This run uses the IHP SG13G2 PDK with a modified .lib file. The gates' delay, capacitance and power values were changed, so the results differ from those of the original IHP SG13G2. The other PDK files (.lef, .gds, wire RC) are unchanged.

===== config.mk =====
export PLATFORM = ihp-sg13g2
export DESIGN_NAME = load_store_unit
export DESIGN_NICKNAME = d
export VERILOG_FILES = /design/src/rtl/load_store_unit.sv
export SDC_FILE = /design/constraint.sdc
export NUM_CORES = 1
export LEC_CHECK = 0
export CAP_MARGIN = 30
export CORE_UTILIZATION = 62
export DETAILED_ROUTE_END_ITERATION = 8
export DONT_BUFFER_PORTS = 1
export LIB_FILES = /design/modified/sg13g2_stdcell_typ_1p20V_25C.lib
export PLACE_DENSITY = 0.89
export SYNTH_ARGS = -nofsm -noshare
export SYNTH_HDL_FRONTEND = slang
export SYNTH_SLANG_ARGS = --single-unit

===== constraint.sdc =====
create_clock -name clk -period 1.1 [get_ports clk]
set_input_delay 0.055 -clock clk [delete_from_list [all_inputs] [get_ports clk]]
set_output_delay 0.055 -clock clk [all_outputs]
set_load 0.03 [all_outputs]

===== src/rtl/load_store_unit.sv =====
// load_store_unit: MEM-stage bus initiator. Takes one load/store from the pipeline
// and issues it as a valid/ready transaction to a variable-latency data memory.
// It formats store byte lanes, extends load data and stalls the pipeline until
// the access completes.
// Optional feature: define LSU_MISALIGN_TRAP_EN to reject misaligned half/word
// accesses (pulse misalign, no bus request). When it is undefined, the low address
// bits are dropped per access size.
module load_store_unit (
    input  logic        clk,
    input  logic        reset,
    input  logic        Ctl_MemRead_in,
    input  logic        Ctl_MemWrite_in,
    input  logic [2:0]  funct3_in,
    input  logic [31:0] ALUresult_in,
    input  logic [31:0] Write_Data,
    output logic        stall,
    output logic [31:0] Read_Data,
    output logic        rdata_valid,
    output logic        misalign,
    output logic        mem_req,
    output logic        mem_we,
    output logic [31:0] mem_addr,
    output logic [3:0]  mem_be,
    output logic [31:0] mem_wdata,
    input  logic        mem_gnt,
    input  logic        mem_rvalid,
    input  logic [31:0] mem_rdata
);

    typedef enum logic [1:0] {StIdle, StReq, StWait, StDone} state_t;

    state_t      state_q;
    logic [2:0]  funct3_q;
    logic [1:0]  offset_q;

    logic        op;
    logic        misaligned;
    logic [3:0]  be_fmt;
    logic [31:0] wdata_fmt;
    logic [31:0] rdata_shifted;
    logic [7:0]  byte_sel;
    logic [15:0] half_sel;
    logic [31:0] load_ext;

    assign op    = Ctl_MemRead_in | Ctl_MemWrite_in;
    // DONE releases the pipeline for exactly one cycle so the op is not re-issued
    assign stall = op & (state_q != StDone);

`ifdef LSU_MISALIGN_TRAP_EN
    // funct3[1:0]: 00 byte, 01 half, 10/11 word
    assign misaligned = ((funct3_in[1:0] == 2'b01) & ALUresult_in[0]) |
                        (funct3_in[1] & (ALUresult_in[1:0] != 2'b00));
`else
    assign misaligned = 1'b0;
`endif

    // Byte-lane enables and lane-replicated store data from the request
    always_comb begin
        be_fmt    = 4'b1111;
        wdata_fmt = Write_Data;
        case (funct3_in[1:0])
            2'b00: begin
                be_fmt    = 4'b0001 << ALUresult_in[1:0];
                wdata_fmt = {4{Write_Data[7:0]}};
            end
            2'b01: begin
                be_fmt    = 4'b0011 << {ALUresult_in[1], 1'b0};
                wdata_fmt = {2{Write_Data[15:0]}};
            end
            default: begin
                be_fmt    = 4'b1111;
                wdata_fmt = Write_Data;
            end
        endcase
    end

    // Select and extend the loaded byte/half using the latched offset and size
    always_comb begin
        rdata_shifted = mem_rdata >> {offset_q, 3'b000};
        byte_sel      = rdata_shifted[7:0];
        half_sel      = offset_q[1] ? mem_rdata[31:16] : mem_rdata[15:0];
        case (funct3_q)
            3'b000:  load_ext = {{24{byte_sel[7]}}, byte_sel};
            3'b001:  load_ext = {{16{half_sel[15]}}, half_sel};
            3'b100:  load_ext = {24'h000000, byte_sel};
            3'b101:  load_ext = {16'h0000, half_sel};
            default: load_ext = mem_rdata;
        endcase
    end

    // Access FSM with registered bus and result outputs
    always_ff @(posedge clk or negedge reset) begin
        if (!reset) begin
            state_q     <= StIdle;
            funct3_q    <= 3'b000;
            offset_q    <= 2'b00;
            mem_req     <= 1'b0;
            mem_we      <= 1'b0;
            mem_addr    <= 32'h0;
            mem_be      <= 4'h0;
            mem_wdata   <= 32'h0;
            Read_Data   <= 32'h0;
            rdata_valid <= 1'b0;
            misalign    <= 1'b0;
        end else begin
            rdata_valid <= 1'b0;
            misalign    <= 1'b0;
            case (state_q)
                StIdle: begin
                    if (op) begin
                        if (misaligned) begin
                            misalign <= 1'b1;
                            state_q  <= StDone;
                        end else begin
                            funct3_q  <= funct3_in;
                            offset_q  <= ALUresult_in[1:0];
                            // store wins when both requests are raised
                            mem_we    <= Ctl_MemWrite_in;
                            mem_addr  <= {ALUresult_in[31:2], 2'b00};
                            mem_be    <= be_fmt;
                            mem_wdata <= wdata_fmt;
                            mem_req   <= 1'b1;
                            state_q   <= StReq;
                        end
                    end
                end
                StReq: begin
                    if (mem_gnt) begin
                        mem_req <= 1'b0;
                        state_q <= mem_we ? StDone : StWait;
                    end
                end
                StWait: begin
                    if (mem_rvalid) begin
                        Read_Data   <= load_ext;
                        rdata_valid <= 1'b1;
                        state_q     <= StDone;
                    end
                end
                default: begin
                    state_q <= StIdle;
                end
            endcase
        end
    end

endmodule


===== ihp-sg13g2_excerpts/config.mk =====
# Some lines of ihp-sg13g2/config.mk
# A value set with ?= is a default, which the design's own settings replace.
export DONT_USE_CELLS += \
sg13g2_lgcp_1 \
sg13g2_sighold \
sg13g2_slgcp_1 \
sg13g2_dfrbp_2
export CORE_MARGIN ?= 17.5
export PLACE_DENSITY ?= 0.65
export MIN_ROUTING_LAYER    ?= Metal2
export MAX_ROUTING_LAYER    ?= Metal5

===== ihp-sg13g2_excerpts/tech.lef =====
# Some lines of ihp-sg13g2/lef/sg13g2_tech.lef
LAYER Metal2
  TYPE ROUTING ;
  DIRECTION VERTICAL ;
  PITCH 0.48 ;
  WIDTH 0.20 ;
END Metal2
LAYER Metal3
  TYPE ROUTING ;
  DIRECTION HORIZONTAL ;
  PITCH 0.42 ;
  WIDTH 0.20 ;
END Metal3
LAYER Metal4
  TYPE ROUTING ;
  DIRECTION VERTICAL ;
  PITCH 0.48 ;
  WIDTH 0.20 ;
END Metal4
LAYER Metal5
  TYPE ROUTING ;
  DIRECTION HORIZONTAL ;
  PITCH 0.42 ;
  WIDTH 0.20 ;
END Metal5
# Some lines of ihp-sg13g2/lef/sg13g2_stdcell.lef
SITE CoreSite
  CLASS CORE ;
  SIZE 0.48 BY 3.78 ;
END CoreSite

===== ihp-sg13g2_excerpts/setRC.tcl =====
# Some lines of ihp-sg13g2/setRC.tcl
# Resistance in kohm and capacitance in pF, per um of wire. Final timing uses extracted values instead.
set_layer_rc -layer Metal2 -resistance 2.53519E-03 -capacitance 1.69121E-04
set_layer_rc -layer Metal3 -resistance 1.54329E-03 -capacitance 1.82832E-04
set_layer_rc -layer Metal4 -resistance 6.31424E-04 -capacitance 1.66454E-04
set_layer_rc -layer Metal5 -resistance 6.84051E-04 -capacitance 8.57431E-05
set_wire_rc -signal -resistance 2.07259E-03 -capacitance 1.73072E-04
set_wire_rc -clock -resistance 2.48603E-03 -capacitance 1.44812E-04

===== ihp-sg13g2_excerpts/modified/cells.lib =====
/* modified .lib: these are not the original PDK's values */
/* Excerpt of the modified library that the flow read. Cells: for some kinds of gate, the type with
   the most instances after synthesis of run 1. Some cells of the worst setup path after synthesis
   of run 1 are included. Delay tables are given for some arcs of that path, cut to the rows and
   columns near its slews and loads. Where several tables fit an arc's edges, the slowest sets its
   delay; tables that set no delay on this path are left out. Further tables are examples, with
   their first few index points only. Other cells, attributes and tables are omitted. */
/* /design/modified/sg13g2_stdcell_typ_1p20V_25C.lib (modified) */
library (sg13g2_stdcell_typ_1p20V_25C) {
  delay_model : table_lookup;
  capacitive_load_unit (1,pf);
  leakage_power_unit : "1pW";
  time_unit : "1ns";
  voltage_unit : "1V";
  nom_voltage : 1.2;
  power_lut_template (POWER_7x7ds1) {
    variable_1 : input_transition_time;
    variable_2 : total_output_net_capacitance;
  }
  lu_table_template (TIMING_DELAY_7x7ds1) {
    variable_1 : input_net_transition;
    variable_2 : total_output_net_capacitance;
  }
  power_lut_template (passive_POWER_7x1ds1) {
    variable_1 : input_transition_time;
  }
  cell (sg13g2_a21oi_1) {
    area : 9.072;
    cell_leakage_power : 160.268;
    pin (Y) {
      direction : "output";
      function : "!((A1*A2)+B1)";
      internal_power () {
        related_pin : "B1";
        rise_power (POWER_7x7ds1) {
          index_1 ("0.0186, 0.0966, 0.174");
          index_2 ("0.001, 0.0234");
          values ( \
            "0.00167563, 0.00200996", \
            "0.00163122, 0.00182401", \
            "0.00174628, 0.00176681" \
          );
        }
      }
    }
    pin (A1) {
      direction : "input";
      capacitance : 0.00220016;
      rise_capacitance : 0.00217972;
      fall_capacitance : 0.0022206;
    }
    pin (A2) {
      direction : "input";
      capacitance : 0.00222613;
      rise_capacitance : 0.00225995;
      fall_capacitance : 0.00219231;
    }
    pin (B1) {
      direction : "input";
      capacitance : 0.00210115;
      rise_capacitance : 0.00215262;
      fall_capacitance : 0.00204969;
    }
  }
  cell (sg13g2_a22oi_1) {
    area : 10.8486;
    pin (Y) {
      direction : "output";
      function : "!((A1*A2)+(B1*B2))";
      timing () {
        related_pin : "B1";
        timing_sense : negative_unate;
        timing_type : combinational;
        when : "(A1 * !A2)";
        cell_fall (TIMING_DELAY_7x7ds1) {
          index_1 ("0.0186, 0.0966");
          index_2 ("0.001, 0.0234");
          values ( \
            "0.0314316, 0.106018", \
            "0.0520591, 0.13582" \
          );
        }
      }
    }
    pin (A1) {
      direction : "input";
      capacitance : 0.00226564;
      rise_capacitance : 0.00224882;
      fall_capacitance : 0.00228245;
    }
    pin (A2) {
      direction : "input";
      capacitance : 0.00225985;
      rise_capacitance : 0.00229735;
      fall_capacitance : 0.00222236;
    }
    pin (B1) {
      direction : "input";
      capacitance : 0.00221765;
      rise_capacitance : 0.00231779;
      fall_capacitance : 0.00211751;
    }
    pin (B2) {
      direction : "input";
      capacitance : 0.00220123;
      rise_capacitance : 0.00224752;
      fall_capacitance : 0.00215496;
    }
  }
  cell (sg13g2_and2_2) {
    area : 10.8864;
    pin (X) {
      direction : "output";
      function : "(A*B)";
      timing () {
        related_pin : "A";
        timing_sense : positive_unate;
        timing_type : combinational;
        cell_fall (TIMING_DELAY_7x7ds1) {
          index_1 ("0.0186, 0.0966");
          index_2 ("0.001, 0.0468, 0.078");
          values ( \
            "0.0543818, 0.104361, 0.131928", \
            "0.0841402, 0.134942, 0.162662" \
          );
        }
      }
    }
    pin (A) {
      direction : "input";
      capacitance : 0.00187859;
      rise_capacitance : 0.00188155;
      fall_capacitance : 0.00187563;
    }
    pin (B) {
      direction : "input";
      capacitance : 0.00188938;
      rise_capacitance : 0.00193244;
      fall_capacitance : 0.00184632;
    }
  }
  cell (sg13g2_and3_1) {
    area : 12.7008;
    cell_leakage_power : 222.926;
    pin (X) {
      direction : "output";
      function : "(A*B*C)";
    }
    pin (A) {
      direction : "input";
      capacitance : 0.00187643;
      rise_capacitance : 0.00187116;
      fall_capacitance : 0.00188169;
    }
    pin (B) {
      direction : "input";
      capacitance : 0.00186066;
      rise_capacitance : 0.00189183;
      fall_capacitance : 0.00182949;
    }
    pin (C) {
      direction : "input";
      capacitance : 0.00186664;
      rise_capacitance : 0.00190669;
      fall_capacitance : 0.00182658;
    }
  }
  cell (sg13g2_buf_2) {
    area : 9.072;
    cell_leakage_power : 295.918;
    pin (X) {
      direction : "output";
      function : "A";
    }
    pin (A) {
      direction : "input";
      capacitance : 0.0028288;
      rise_capacitance : 0.00287604;
      fall_capacitance : 0.00278156;
    }
  }
  cell (sg13g2_buf_4) {
    area : 14.5152;
    pin (X) {
      direction : "output";
      function : "A";
      timing () {
        related_pin : "A";
        timing_sense : positive_unate;
        timing_type : combinational;
        cell_rise (TIMING_DELAY_7x7ds1) {
          index_1 ("0.0186, 0.0966, 0.174");
          index_2 ("0.001, 0.0936");
          values ( \
            "0.0616505, 0.127431", \
            "0.0979289, 0.164738", \
            "0.1236, 0.192561" \
          );
        }
      }
    }
    pin (A) {
      direction : "input";
      capacitance : 0.00399832;
      rise_capacitance : 0.00416794;
      fall_capacitance : 0.00382872;
    }
  }
  cell (sg13g2_buf_8) {
    area : 23.5872;
    pin (X) {
      direction : "output";
      function : "A";
      timing () {
        related_pin : "A";
        timing_sense : positive_unate;
        timing_type : combinational;
        cell_rise (TIMING_DELAY_7x7ds1) {
          index_1 ("0.0186, 0.0966");
          index_2 ("0.001, 0.1872");
          values ( \
            "0.0486072, 0.111979", \
            "0.0815003, 0.145895" \
          );
        }
      }
    }
    pin (A) {
      direction : "input";
      capacitance : 0.00925104;
      rise_capacitance : 0.00940556;
      fall_capacitance : 0.00909654;
    }
  }
  cell (sg13g2_dfrbpq_1) {
    area : 48.9888;
    cell_leakage_power : 1010.82;
    pin (Q) {
      direction : "output";
      function : "IQ";
      timing () {
        related_pin : "CLK";
        timing_sense : non_unate;
        timing_type : rising_edge;
        cell_rise (TIMING_DELAY_7x7ds1) {
          index_1 ("0.0186, 0.0966");
          index_2 ("0.001, 0.0234");
          values ( \
            "0.181322, 0.257005", \
            "0.224904, 0.301254" \
          );
        }
      }
    }
    pin (CLK) {
      direction : "input";
      capacitance : 0.00282507;
      rise_capacitance : 0.00302874;
      fall_capacitance : 0.00258746;
      internal_power () {
        rise_power (passive_POWER_7x1ds1) {
          index_1 ("0.0186, 0.0966");
          values ( \
            "0.00905838, 0.00874161" \
          );
        }
      }
    }
    pin (D) {
      direction : "input";
      capacitance : 0.00144801;
      rise_capacitance : 0.00143772;
      fall_capacitance : 0.00145831;
    }
    pin (RESET_B) {
      direction : "input";
      capacitance : 0.00518839;
      rise_capacitance : 0.00519852;
      fall_capacitance : 0.00517995;
    }
    ff (IQ,IQN) {
      clear : "RESET_B'";
      clocked_on : "CLK";
      next_state : "D";
    }
  }
  cell (sg13g2_inv_1) {
    area : 5.4432;
    cell_leakage_power : 110.256;
    pin (Y) {
      direction : "output";
      function : "!(A)";
      timing () {
        related_pin : "A";
        timing_sense : negative_unate;
        timing_type : combinational;
        cell_rise (TIMING_DELAY_7x7ds1) {
          index_1 ("0.0186, 0.0966, 0.174");
          index_2 ("0.001, 0.0234, 0.039");
          values ( \
            "0.0170687, 0.0704644, 0.106354", \
            "0.0330617, 0.105725, 0.143044", \
            "0.0410512, 0.133655, 0.175327" \
          );
        }
      }
    }
    pin (A) {
      direction : "input";
      capacitance : 0.0030395;
      rise_capacitance : 0.00309435;
      fall_capacitance : 0.00298465;
    }
  }
  cell (sg13g2_mux2_1) {
    area : 18.144;
    cell_leakage_power : 246.339;
    pin (X) {
      direction : "output";
      function : "(!S*A0)+(S*A1)";
      timing () {
        related_pin : "S";
        timing_sense : negative_unate;
        timing_type : combinational;
        when : "(A0 * !A1)";
        cell_fall (TIMING_DELAY_7x7ds1) {
          index_1 ("0.0186, 0.0966, 0.174");
          index_2 ("0.001, 0.0234");
          values ( \
            "0.142765, 0.210825", \
            "0.177152, 0.245137", \
            "0.199064, 0.266928" \
          );
        }
      }
      internal_power () {
        related_pin : "S";
        rise_power (POWER_7x7ds1) {
          index_1 ("0.0186, 0.0966");
          index_2 ("0.001, 0.0234");
          values ( \
            "0.00626297, 0.00652559", \
            "0.00619995, 0.00644924" \
          );
        }
      }
    }
    pin (A0) {
      direction : "input";
      capacitance : 0.00239127;
      rise_capacitance : 0.00242779;
      fall_capacitance : 0.00235475;
    }
    pin (A1) {
      direction : "input";
      capacitance : 0.00248076;
      rise_capacitance : 0.00251713;
      fall_capacitance : 0.0024444;
    }
    pin (S) {
      direction : "input";
      capacitance : 0.00434327;
      rise_capacitance : 0.00438307;
      fall_capacitance : 0.00430347;
    }
  }
  cell (sg13g2_nand2_1) {
    area : 7.2576;
    cell_leakage_power : 76.3709;
    pin (Y) {
      direction : "output";
      function : "!(A*B)";
      timing () {
        related_pin : "A";
        timing_sense : negative_unate;
        timing_type : combinational;
        cell_rise (TIMING_DELAY_7x7ds1) {
          index_1 ("0.0186, 0.0966");
          index_2 ("0.001, 0.0234, 0.039");
          values ( \
            "0.0236267, 0.0903347, 0.1353", \
            "0.0454538, 0.134694, 0.181263" \
          );
        }
      }
    }
    pin (A) {
      direction : "input";
      capacitance : 0.00239532;
      rise_capacitance : 0.00242994;
      fall_capacitance : 0.0023607;
    }
    pin (B) {
      direction : "input";
      capacitance : 0.00247184;
      rise_capacitance : 0.0025697;
      fall_capacitance : 0.00237397;
    }
  }
  cell (sg13g2_nor2b_1) {
    area : 9.072;
    cell_leakage_power : 155.007;
    pin (Y) {
      direction : "output";
      function : "!(A+!B_N)";
      timing () {
        related_pin : "A";
        timing_sense : negative_unate;
        timing_type : combinational;
        cell_rise (TIMING_DELAY_7x7ds1) {
          index_1 ("0.0186, 0.0966");
          index_2 ("0.001, 0.0234, 0.039");
          values ( \
            "0.0286108, 0.136151, 0.209187", \
            "0.0471858, 0.164722, 0.237851" \
          );
        }
      }
    }
    pin (A) {
      direction : "input";
      capacitance : 0.00239725;
      rise_capacitance : 0.00245785;
      fall_capacitance : 0.00233666;
    }
    pin (B_N) {
      direction : "input";
      capacitance : 0.00185806;
      rise_capacitance : 0.00188283;
      fall_capacitance : 0.00183331;
    }
  }
  cell (sg13g2_o21ai_1) {
    area : 9.072;
    cell_leakage_power : 140.57;
    pin (Y) {
      direction : "output";
      function : "!((A1+A2)*B1)";
      timing () {
        related_pin : "A1";
        timing_sense : negative_unate;
        timing_type : combinational;
        cell_rise (TIMING_DELAY_7x7ds1) {
          index_1 ("0.0186, 0.0966");
          index_2 ("0.001, 0.0234");
          values ( \
            "0.0601573, 0.201264", \
            "0.0858135, 0.230429" \
          );
        }
      }
    }
    pin (A1) {
      direction : "input";
      capacitance : 0.00249495;
      rise_capacitance : 0.00256349;
      fall_capacitance : 0.0024264;
    }
    pin (A2) {
      direction : "input";
      capacitance : 0.00247204;
      rise_capacitance : 0.00261038;
      fall_capacitance : 0.00233371;
    }
    pin (B1) {
      direction : "input";
      capacitance : 0.00237513;
      rise_capacitance : 0.00244172;
      fall_capacitance : 0.00230853;
    }
  }
  cell (sg13g2_or3_1) {
    area : 12.7008;
    cell_leakage_power : 186.542;
    pin (X) {
      direction : "output";
      function : "(A+B+C)";
      timing () {
        related_pin : "A";
        timing_sense : positive_unate;
        timing_type : combinational;
        cell_rise (TIMING_DELAY_7x7ds1) {
          index_1 ("0.0186, 0.0966, 0.174");
          index_2 ("0.001, 0.0234, 0.039");
          values ( \
            "0.096189, 0.196974, 0.262101", \
            "0.157109, 0.258481, 0.323549", \
            "0.198526, 0.301525, 0.366537" \
          );
        }
      }
    }
    pin (A) {
      direction : "input";
      capacitance : 0.00256829;
      rise_capacitance : 0.00257876;
      fall_capacitance : 0.00255782;
    }
    pin (B) {
      direction : "input";
      capacitance : 0.00250235;
      rise_capacitance : 0.00253874;
      fall_capacitance : 0.00246597;
    }
    pin (C) {
      direction : "input";
      capacitance : 0.00237905;
      rise_capacitance : 0.0024744;
      fall_capacitance : 0.00228371;
    }
  }
  cell (sg13g2_tielo) {
    area : 7.2576;
    cell_leakage_power : 52.0632;
    pin (L_LO) {
      direction : "output";
      function : "0";
    }
  }
}

The following results are with the modified .lib, not the original.
* After elaboration in Yosys (flattened, before gate mapping)
Index checks and enable logic that the tools add are counted.
W data, S select, Z words.
** Storage, ports and cells
- Flip-flop bits (word level) :: 108
- Input bits :: 105
- Output and inout port bits :: 105
- Word-level logic and storage cells :: 47
** Cells by class
- Eq/ne operators :: 10
- Shift-type cells :: 3
- Mux-type cells :: 14
- Bitwise gates (word level) :: 2
- Reduce and logical (&&, ||, !) cells :: 8
** Operators with widths (number)
- $pmux W32 S4 :: 1
- $pmux W32 S2 :: 1
- $shr A32 B5 Y8 :: 1
- $mux W16 :: 1
- $ne A2 B2 Y1 const B :: 4
- $pmux W4 S2 :: 1
- $eq A3 B3 Y1 const B :: 2
- $mux W2 :: 3
- $pmux W2 S3 :: 1
- $reduce_and A3 Y1 :: 2
- $mux W1 :: 5
- $eq A2 B1 Y1 const B :: 2
- $logic_not A2 Y1 :: 2
- $reduce_and A2 Y1 :: 2
- $shl A1 B2 Y4 const A :: 1
- $shl A2 B2 Y4 const A :: 1
- $eq A3 B1 Y1 const B :: 1
- $logic_not A3 Y1 :: 1
- $eq A2 B2 Y1 const B :: 1
- $pmux W1 S2 :: 1
- $reduce_bool A2 Y1 :: 1
- $and A1 B1 Y1 :: 1
- $or A1 B1 Y1 :: 1

* Longest topological paths before layout
Gate-level depths: netlist of run 1.
- Depth after elaboration :: 3
- Gate-level depth with buffers :: 7

* Worst setup path before layout of run 1
OpenSTA, ideal clock, no wires.
- Path kind :: reg-to-reg
- Start :: register offset_q[1]
- End :: register Read_Data[17]
- Library setup time :: 141 ps
- Data arrival time :: 764 ps
- Required time :: 959 ps
- Setup slack :: 194 ps
- Cell stages (with the launch flop) :: 8
- Path buffers :: 3
- Clock period less this slack :: 906 ps
- Cells stage by stage :: dfrbpq_1 -> buf_8 -> mux2_1 -> and2_2 -> o21ai_1 -> buf_4 -> buf_8 -> a22oi_1
** Between the ends
- Word-level cells in the longest chain between the ends :: 2
- Elaborated cells on any way between the ends :: 3
- Classes of those cells :: shift: 1; mux: 2
** RTL lines
- start: declaration :: line 34 : logic [1:0] offset_q;
- start signal: assignment :: line 116 : offset_q <= ALUresult_in[1:0];
- $shr A32 B5 Y8 / $mux W16 (equally long branches) :: line 79, 81
- $pmux W32 S4 * :: line 82 : case (funct3_q)
- end signal: assignment :: line 135 : Read_Data <= load_ext;
- end: declaration :: line 17 : output logic [31:0] Read_Data,
Every way passes the cells marked *; elsewhere a longest branch is shown, timed or not.
A chain may end at the register's enable or synchronous reset.

* Final worst setup path of run 1
- Start :: register funct3_q[1]
- End :: register Read_Data[3]
** Between the ends
- Word-level cells in the longest chain between the ends :: 2
- Elaborated cells on any way between the ends :: 5
- Classes of those cells :: eq/ne: 3; mux: 1; reduce/logical: 1
** RTL lines
- start: declaration :: line 33 : logic [2:0] funct3_q;
- start signal: assignment :: line 115 : funct3_q <= funct3_in;
- $eq A3 B3 Y1 (tied with other cells) :: line 82
- $pmux W32 S4 * :: line 82
Marked as above.

* Cells and area after synthesis of run 1, for the excerpt's cell types
** Instances and area
- dfrbpq_1 :: number 108, area of all instances 5290.8 um2
- a21oi_1 :: number 66, area of all instances 598.8 um2
- mux2_1 :: number 54, area of all instances 979.8 um2
- inv_1 :: number 39, area of all instances 212.3 um2
- o21ai_1 :: number 35, area of all instances 317.5 um2
- a22oi_1 :: number 33, area of all instances 358.0 um2
- nor2b_1 :: number 33, area of all instances 299.4 um2
- nand2_1 :: number 29, area of all instances 210.5 um2
- buf_2 :: number 20, area of all instances 181.4 um2
- buf_8 :: number 11, area of all instances 259.5 um2
- or3_1 :: number 7, area of all instances 88.9 um2
- buf_4 :: number 6, area of all instances 87.1 um2
- and3_1 :: number 3, area of all instances 38.1 um2
- and2_2 :: number 1, area of all instances 10.9 um2
- tielo :: number 1, area of all instances 7.3 um2
- types not in the excerpt (13) :: number 54, area of all instances 562.5 um2
- all cells :: number 500, area of all instances 9502.6 um2

* Worst setup path after synthesis of run 1, arc by arc
OpenSTA, ideal clock, no wires.
** Start of the path
- Path kind :: reg-to-reg
- Clock arrival at the launching flip-flop :: 0.0000 ns
** Arc by arc
- dfrbpq_1 :: timing arc CLK -> Q, edges rise -> rise, input slew 0.0000 ns, fanout 1, load capacitance 0.0094 pF, arc delay 0.1993 ns
- buf_8 :: timing arc A -> X, edges rise -> rise, input slew 0.0573 ns, fanout 6, load capacitance 0.0191 pF, arc delay 0.0712 ns
- mux2_1 :: timing arc S -> X, edges rise -> fall, input slew 0.0216 ns, fanout 1, load capacitance 0.0019 pF, arc delay 0.1468 ns
- and2_2 :: timing arc A -> X, edges fall -> fall, input slew 0.0326 ns, fanout 3, load capacitance 0.0074 pF, arc delay 0.0667 ns
- o21ai_1 :: timing arc A1 -> Y, edges fall -> rise, input slew 0.0217 ns, fanout 1, load capacitance 0.0042 pF, arc delay 0.0812 ns
- buf_4 :: timing arc A -> X, edges rise -> rise, input slew 0.0702 ns, fanout 7, load capacitance 0.0233 pF, arc delay 0.1016 ns
- buf_8 :: timing arc A -> X, edges rise -> rise, input slew 0.0367 ns, fanout 10, load capacitance 0.0232 pF, arc delay 0.0638 ns
- a22oi_1 :: timing arc B1 -> Y, edges rise -> fall, input slew 0.0225 ns, fanout 1, load capacitance 0.0015 pF, arc delay 0.0340 ns
** At the end point
- Data arrival time :: 0.7645 ns
- Required time :: 0.9587 ns
- Setup slack :: 0.1942 ns

The following results are with the modified .lib, not the original.
==> results.cfg, run 1 <==
[logic_synthesis]
synth_seq_area_share_pct = 55.7
synth_top_area_share_pct = 55.7
yosys-top-cells-count = 108 x dfrbpq_1, 66 x a21oi_1, 54 x mux2_1
synth_top_cell_by_area = dfrbpq_1
yosys_warnings = 1
synthTopCellsByArea = dfrbpq_1 56%, mux2_1 10%, a21oi_1 6.3%
netlist_area_um2 = 9500
syn_avg_cell_area_um2 = 19.0
yosys.area_share.simple_pct = 9.81
synth_ff_type = dfrbpq_1
synth_cell_type_count = 28
synth_most_common_cell = dfrbpq_1
synthMuxAreaShare_pct = 10.3
syn_inst = 500
ys_ff_latch = 108
synth_compound_area_share_pct = 15.6
synth_comb_area_leader = compound AO/OA/AOI/OAI gates
synth_xor_area_share_pct = 0

[grt]
grt_pass1_wl_mm = 35.8
grt_usage_pct = 12.7
antenna_found_initial = 0
grt_max_degree = 109
grt_overflow = 0
grt_pass1_vias = 4337

[place]
place.gp.congestion = 0.643
placedCellCount = 506
dp_slack_ns = 0.0698
place_area_um2 = 9320
dpl.hpwl_mm = 15.4
port_buffers = 0

[cells_and_area]
syn_to_final_growth_pct = 22.5
stdcell_area_um2 = 11600
antenna_cells = 0
fin_cells = 649
drive_above_1_share_pct = 6.78
nNetsFinal = 752
fill_cells = 492

[die]
fp-row-count = 32
die_y_um = 159
dieArea_um2 = 25200
start_util_pct = 63.7
io-pin-count = 210
die_w_um = 159
coreArea_um2 = 14900
well_tap_count = 0

[critical_path]
cp_max_fo = 8
rr_startpoint = funct3_q[1]
worstReg2RegEnd = Read_Data[3]
critPathCaptureType = register
crit_path_start = funct3_q[1]
critical_path_required_ns = 1.26
rrSetupSlack_ns = 0.04
rr_worst_depth = 5
critical_path_class = reg -> reg
arrival_ns = 1.22
worst_setup_path_start_kind = register

[cts]
cts_buffers = 17
cts_tree = built
ctsRootBufferMaster = buf_4
clk_pin_slew_ns = 0.03
insertion_delay_ns = 0.30
cts_sinks = 108
cts_buffer_depth = 2
cts_htree_levels = 4

[power]
leakagePower_uw = 0.412
power_uw = 14400
ir_worst_vdd_mv = 17.6
cellPowerDensity_nw_per_um2 = 1240

[detailed_routing]
drt-wirelength-per-cell_um = 38.6
drc = 0
first_pass_iters = 4
routed.top_layer = Metal5
route.metal3.wl_mm = 10.6
wl_metal4_mm = 1.80
ant_nets = 0
via_per_inst = 7.12
wl_mm = 25.1
metal2_length_mm = 12.6
num_vias = 4620
drt_iter0_drc = 421

[timing]
worst_slew_pin_slew_ns = 0.251
drv_fanout = 1
period_needed_ns = 1.06
hold_viol = 108
max_freq_mhz = 943
finalSetupTns_ns = 0
hold_slack_ns = -0.122
skew_ns = 0.00528
fin_crit_sh_pct = 96.4
worst_slack_ns = 0.0399
max_slew_margin_pct = 90.0
final_max_slew_viol_count = 0
setup_viol = 0

[flow_run]
drv_cap = 0

[run_status]
violations = negative hold slack, max-fanout violations
outcome = finished, violations left

[worst_hold_path]
min_path_type = in -> async
report_power, final:
group | total, uW | switching (uW) | internal, uW
clock network | 2110 | 945 | 1160
logic | 3170 | 1610 | 1560
registers | 9120 | 2630 | 6490
critical path, cell delays in order, from the launching register on:
cell	delay [ns]
dfrbpq_1	0.25
buf_2	0.12
buf_1	0.09
nor4_1	0.20
or3_1	0.22
a22oi_1	0.05
through the flow:
| stage | hold WS [ns] | utilization [%] |
|---|---|---|
| after floorplan | 0.167 | - |
| after detailed placement | 0.178 | 62.5 |
| after global routing | -0.141 | 78.1 |
| final | -0.122 | 78.1 |
| after CTS | -0.0970 | 76.8 |
| after global placement | 0.176 | 62.5 |
cells by family (layout without fill, tap and decap cells):
kind of cell,after synthesis,in the layout
and+or+nand+nor,102,102
buffers and inverters,86,233
other,1,3
AOI/OAI and AO/OA,149,149
muxes,54,54
DFF,108,108
metal layers:
metal / up-vias / track usage [%]
Metal3: 337 / 18.5
Metal1: 2107 / -
Metal4: 20 / 0.606
Metal2: 2156 / 33.5
Metal5: - / 0
area by class of cell:
class	instances	area [um2]	area share, %
Tie cell	3	21.8	0.187
Sequential cell	108	5290	45.4
Multi-Input combinational cell	305	3400	29.2
Inverter	39	212	1.82
Clock buffer	17	392	3.37
Clock inverter	4	21.8	0.187
Timing Repair Buffer	173	2300	19.8
worst max-delay path by stage:
| stage | to | slack (ns) | cells past startpoint |
|---|---|---|---|
| final | Read_Data[3] | 0.04 | 5 |
| after global routing | Read_Data[0] | -0.007 | 4 |
| after CTS | mem_wdata[23] | 0.04 | 4 |
| after global placement | mem_addr[2] | 0.11 | 6 |
| after detailed placement | Read_Data[4] | 0.07 | 5 |
| after floorplan | Read_Data[17] | 0.19 | 7 |
placed cells by master (no fill, tap or decap), drive strengths merged, types with 2 or more instances in the layout:
master,instances
a21o,7
a21oi,66
a221oi,8
a22oi,33
and2,2
and3,3
buf,81
dfrbpq,108
dlygate4sd3,109
inv,43
mux2,54
nand2,29
nand2b,6
nand3b,2
nor2,8
nor2b,34
nor4,7
o21ai,35
or2,2
or3,7
tielo,3
state kept, by name, summed over array words and instances, names as in the netlist:
name	cells
Read_Data	32
funct3_q	3
mem_addr	30
mem_be	4
mem_req	1
mem_wdata	32
mem_we	1
offset_q	2
rdata_valid	1
state_q	2
timing repair:
action / 4_1_cts / 5_1_grt
resized for setup: 0 / 11
endpoints found under the setup margin: 0 / 23
endpoints found under the hold margin: 215 / 104
setup buffers: 0 / 7
hold buffers: 106 / 3
(Power assumes the default switching activity.)
==> inputs of run 2 (changes only) <==
Settings changed: PLACE_DENSITY 0.89 to 0.79, REMOVE_ABC_BUFFERS set to 1.
The following results are with the modified .lib, not the original.
==> results.cfg, run 2 (synthesis results as in run 1) <==
[power]
p_int_uw = 9160
p_sw_uw = 5080
ir_worst_vdd_mv = 16.3
leakagePower_uw = 0.409
power_uw = 14200
cellPowerDensity_nw_per_um2 = 1230
pwr-share-clk_pct = 14.8
combPwrFrac_pct = 21.4
seqPwrFrac_pct = 63.8
netSwitchingFraction_pct = 35.7

[grt]
grt_usage_pct = 11.9
grt.metal2_usage_pct = 32.4
grt_busiest_layer = Metal2
gr-usage-metal3_pct = 16.9
grt_pass1_wl_mm = 34.0
antenna_found_initial = 0
grt_overflow = 0
grt_pass1_vias = 4269
grt_use_metal4_pct = 0.267
grt_max_degree = 109

[cells_and_area]
fill_cells = 528
antenna_cells = 0
regArea_um2 = 5290
nNetsFinal = 744
final_common_cell = dlygate4sd3_1
syn_to_final_growth_pct = 21.6
stdcell_area_um2 = 11600
final_cell_mix = 109 x dlygate4sd3_1, 108 x dfrbpq_1, 66 x a21oi_1, 54 x mux2_1, 48 x buf_1
utilization_pct = 77.5
drive_above_1_share_pct = 4.84
multi_input_area_um2 = 3400
top_regs = Read_Data (32), mem_wdata (32), mem_addr (30)

[timing]
hold_viol = 108
drv_fanout = 1
fin_crit_sh_pct = 96.3
max_freq_mhz = 944
max_slew_margin_pct = 89.8
rsz0062_at_grt = no
period_needed_ns = 1.06
setup_viol = 0
finalSetupTns_ns = 0
worst_slew_pin_slew_ns = 0.255
worst_slack_ns = 0.0403
hold_slack_ns = -0.118
skew_ns = 0.00496
final_max_slew_viol_count = 0

[die]
dieArea_um2 = 25200
die_y_um = 159
start_util_pct = 63.7
fp-row-count = 32
io-pin-count = 210
die_w_um = 159
well_tap_count = 0
coreArea_um2 = 14900

[critical_path]
crit_slowest_cell = dfrbpq_1
rr_startpoint = offset_q[1]
cp_max_fo = 7
worst_path_largest_cell_delay_ns = 0.25
crit_chain = mux2_1, and3_1, o21ai_1, buf_1, a22oi_1
critical_path_class = reg -> reg
critical_path_required_ns = 1.25
critPathCaptureType = register
rr_worst_depth = 5
arrival_ns = 1.21
worstReg2RegEnd = Read_Data[21]
rrSetupSlack_ns = 0.04
worst_setup_path_start_kind = register

[cts]
cts_buffer_depth = 2
cts_sinks = 108
insertion_delay_ns = 0.29
cts_htree_levels = 4
ctsRootBufferMaster = buf_4
clk_pin_slew_ns = 0.03
cts_buffers = 17
cts_tree = built

[run_status]
violations = negative hold slack, max-fanout violations
outcome = finished, violations left

[detailed_routing]
drt-wirelength-per-cell_um = 36.7
ant_nets = 0
drt_iter0_drc = 395
wl_mm = 23.6
first_pass_iters = 4
drc = 0
via_per_inst = 6.90
num_vias = 4426

[place]
dp_slack_ns = 0.0525
place_area_um2 = 9320
port_buffers = 0
place.gp.congestion = 0.589
dpl.hpwl_mm = 14.9

[worst_hold_path]
min_path_type = in -> async

[flow_run]
drv_cap = 0
[run 2: layout make-up]
class	instances	share of cell area [%]
sequential	108	45.8
multi-input combinational	305	29.4
timing repair buffer	165	19.2
clock buffer	17	3.39
inverter	39	1.84
clock inverter	4	0.188
tie	3	0.188
[run 2: what timing repair did]
action / CTS / global route
hold buffers: 106 / 3
gates resized for setup: 0 / 5
endpoints found under the setup margin: 0 / 26
endpoints found under the hold margin: 214 / 80
setup buffers: 0 / 0
[run 2: power groups by stage]
stage                     logic (uW)  clock network, uW  registers (uW)
after floorplan                 1720                  0            8680
after global placement          2430                  0            9100
after detailed placement        2600                  0            9100
after CTS                       2880               2110            9100
after global routing            3370               2260            9260
final                           3050               2100            9090
[run 2: worst max-delay path, delay by kind of cell, from the launching register on]
kind | cells | cell delay (ns)
DFF | 1 | 0.25
AOI/OAI and AO/OA | 2 | 0.22
muxes | 1 | 0.20
and+or+nand+nor | 1 | 0.07
buffers and inverters | 1 | 0.17
[run 2: through the flow]
step / std cells / hold slack (ns)
4_1_cts: 633 / -0.0970
6_report: 641 / -0.118
3_3_place_gp: 506 / 0.174
3_5_place_dp: 506 / 0.175
5_1_grt: 641 / -0.124
2_1_floorplan: 455 / 0.162
[run 2: how the worst max path moves through the flow]
stage	cells after the start	slack (ns)	to	startpoint
2_1_floorplan	3	-1.09	funct3_q[0]	state_q[1]
3_3_place_gp	6	0.11	Read_Data[28]	funct3_q[1]
3_5_place_dp	5	0.05	Read_Data[21]	offset_q[1]
4_1_cts	4	0.03	mem_wdata[16]	funct3_in[1]
5_1_grt	6	0.001	Read_Data[21]	funct3_q[1]
6_report	5	0.04	Read_Data[21]	offset_q[1]
[run 2: layer usage]
metal / wire [um] / part of all wire (%)
Metal3: 9570 / 41
Metal5: 0 / 0
Metal4: 1300 / 5.5
Metal2: 12700 / 54
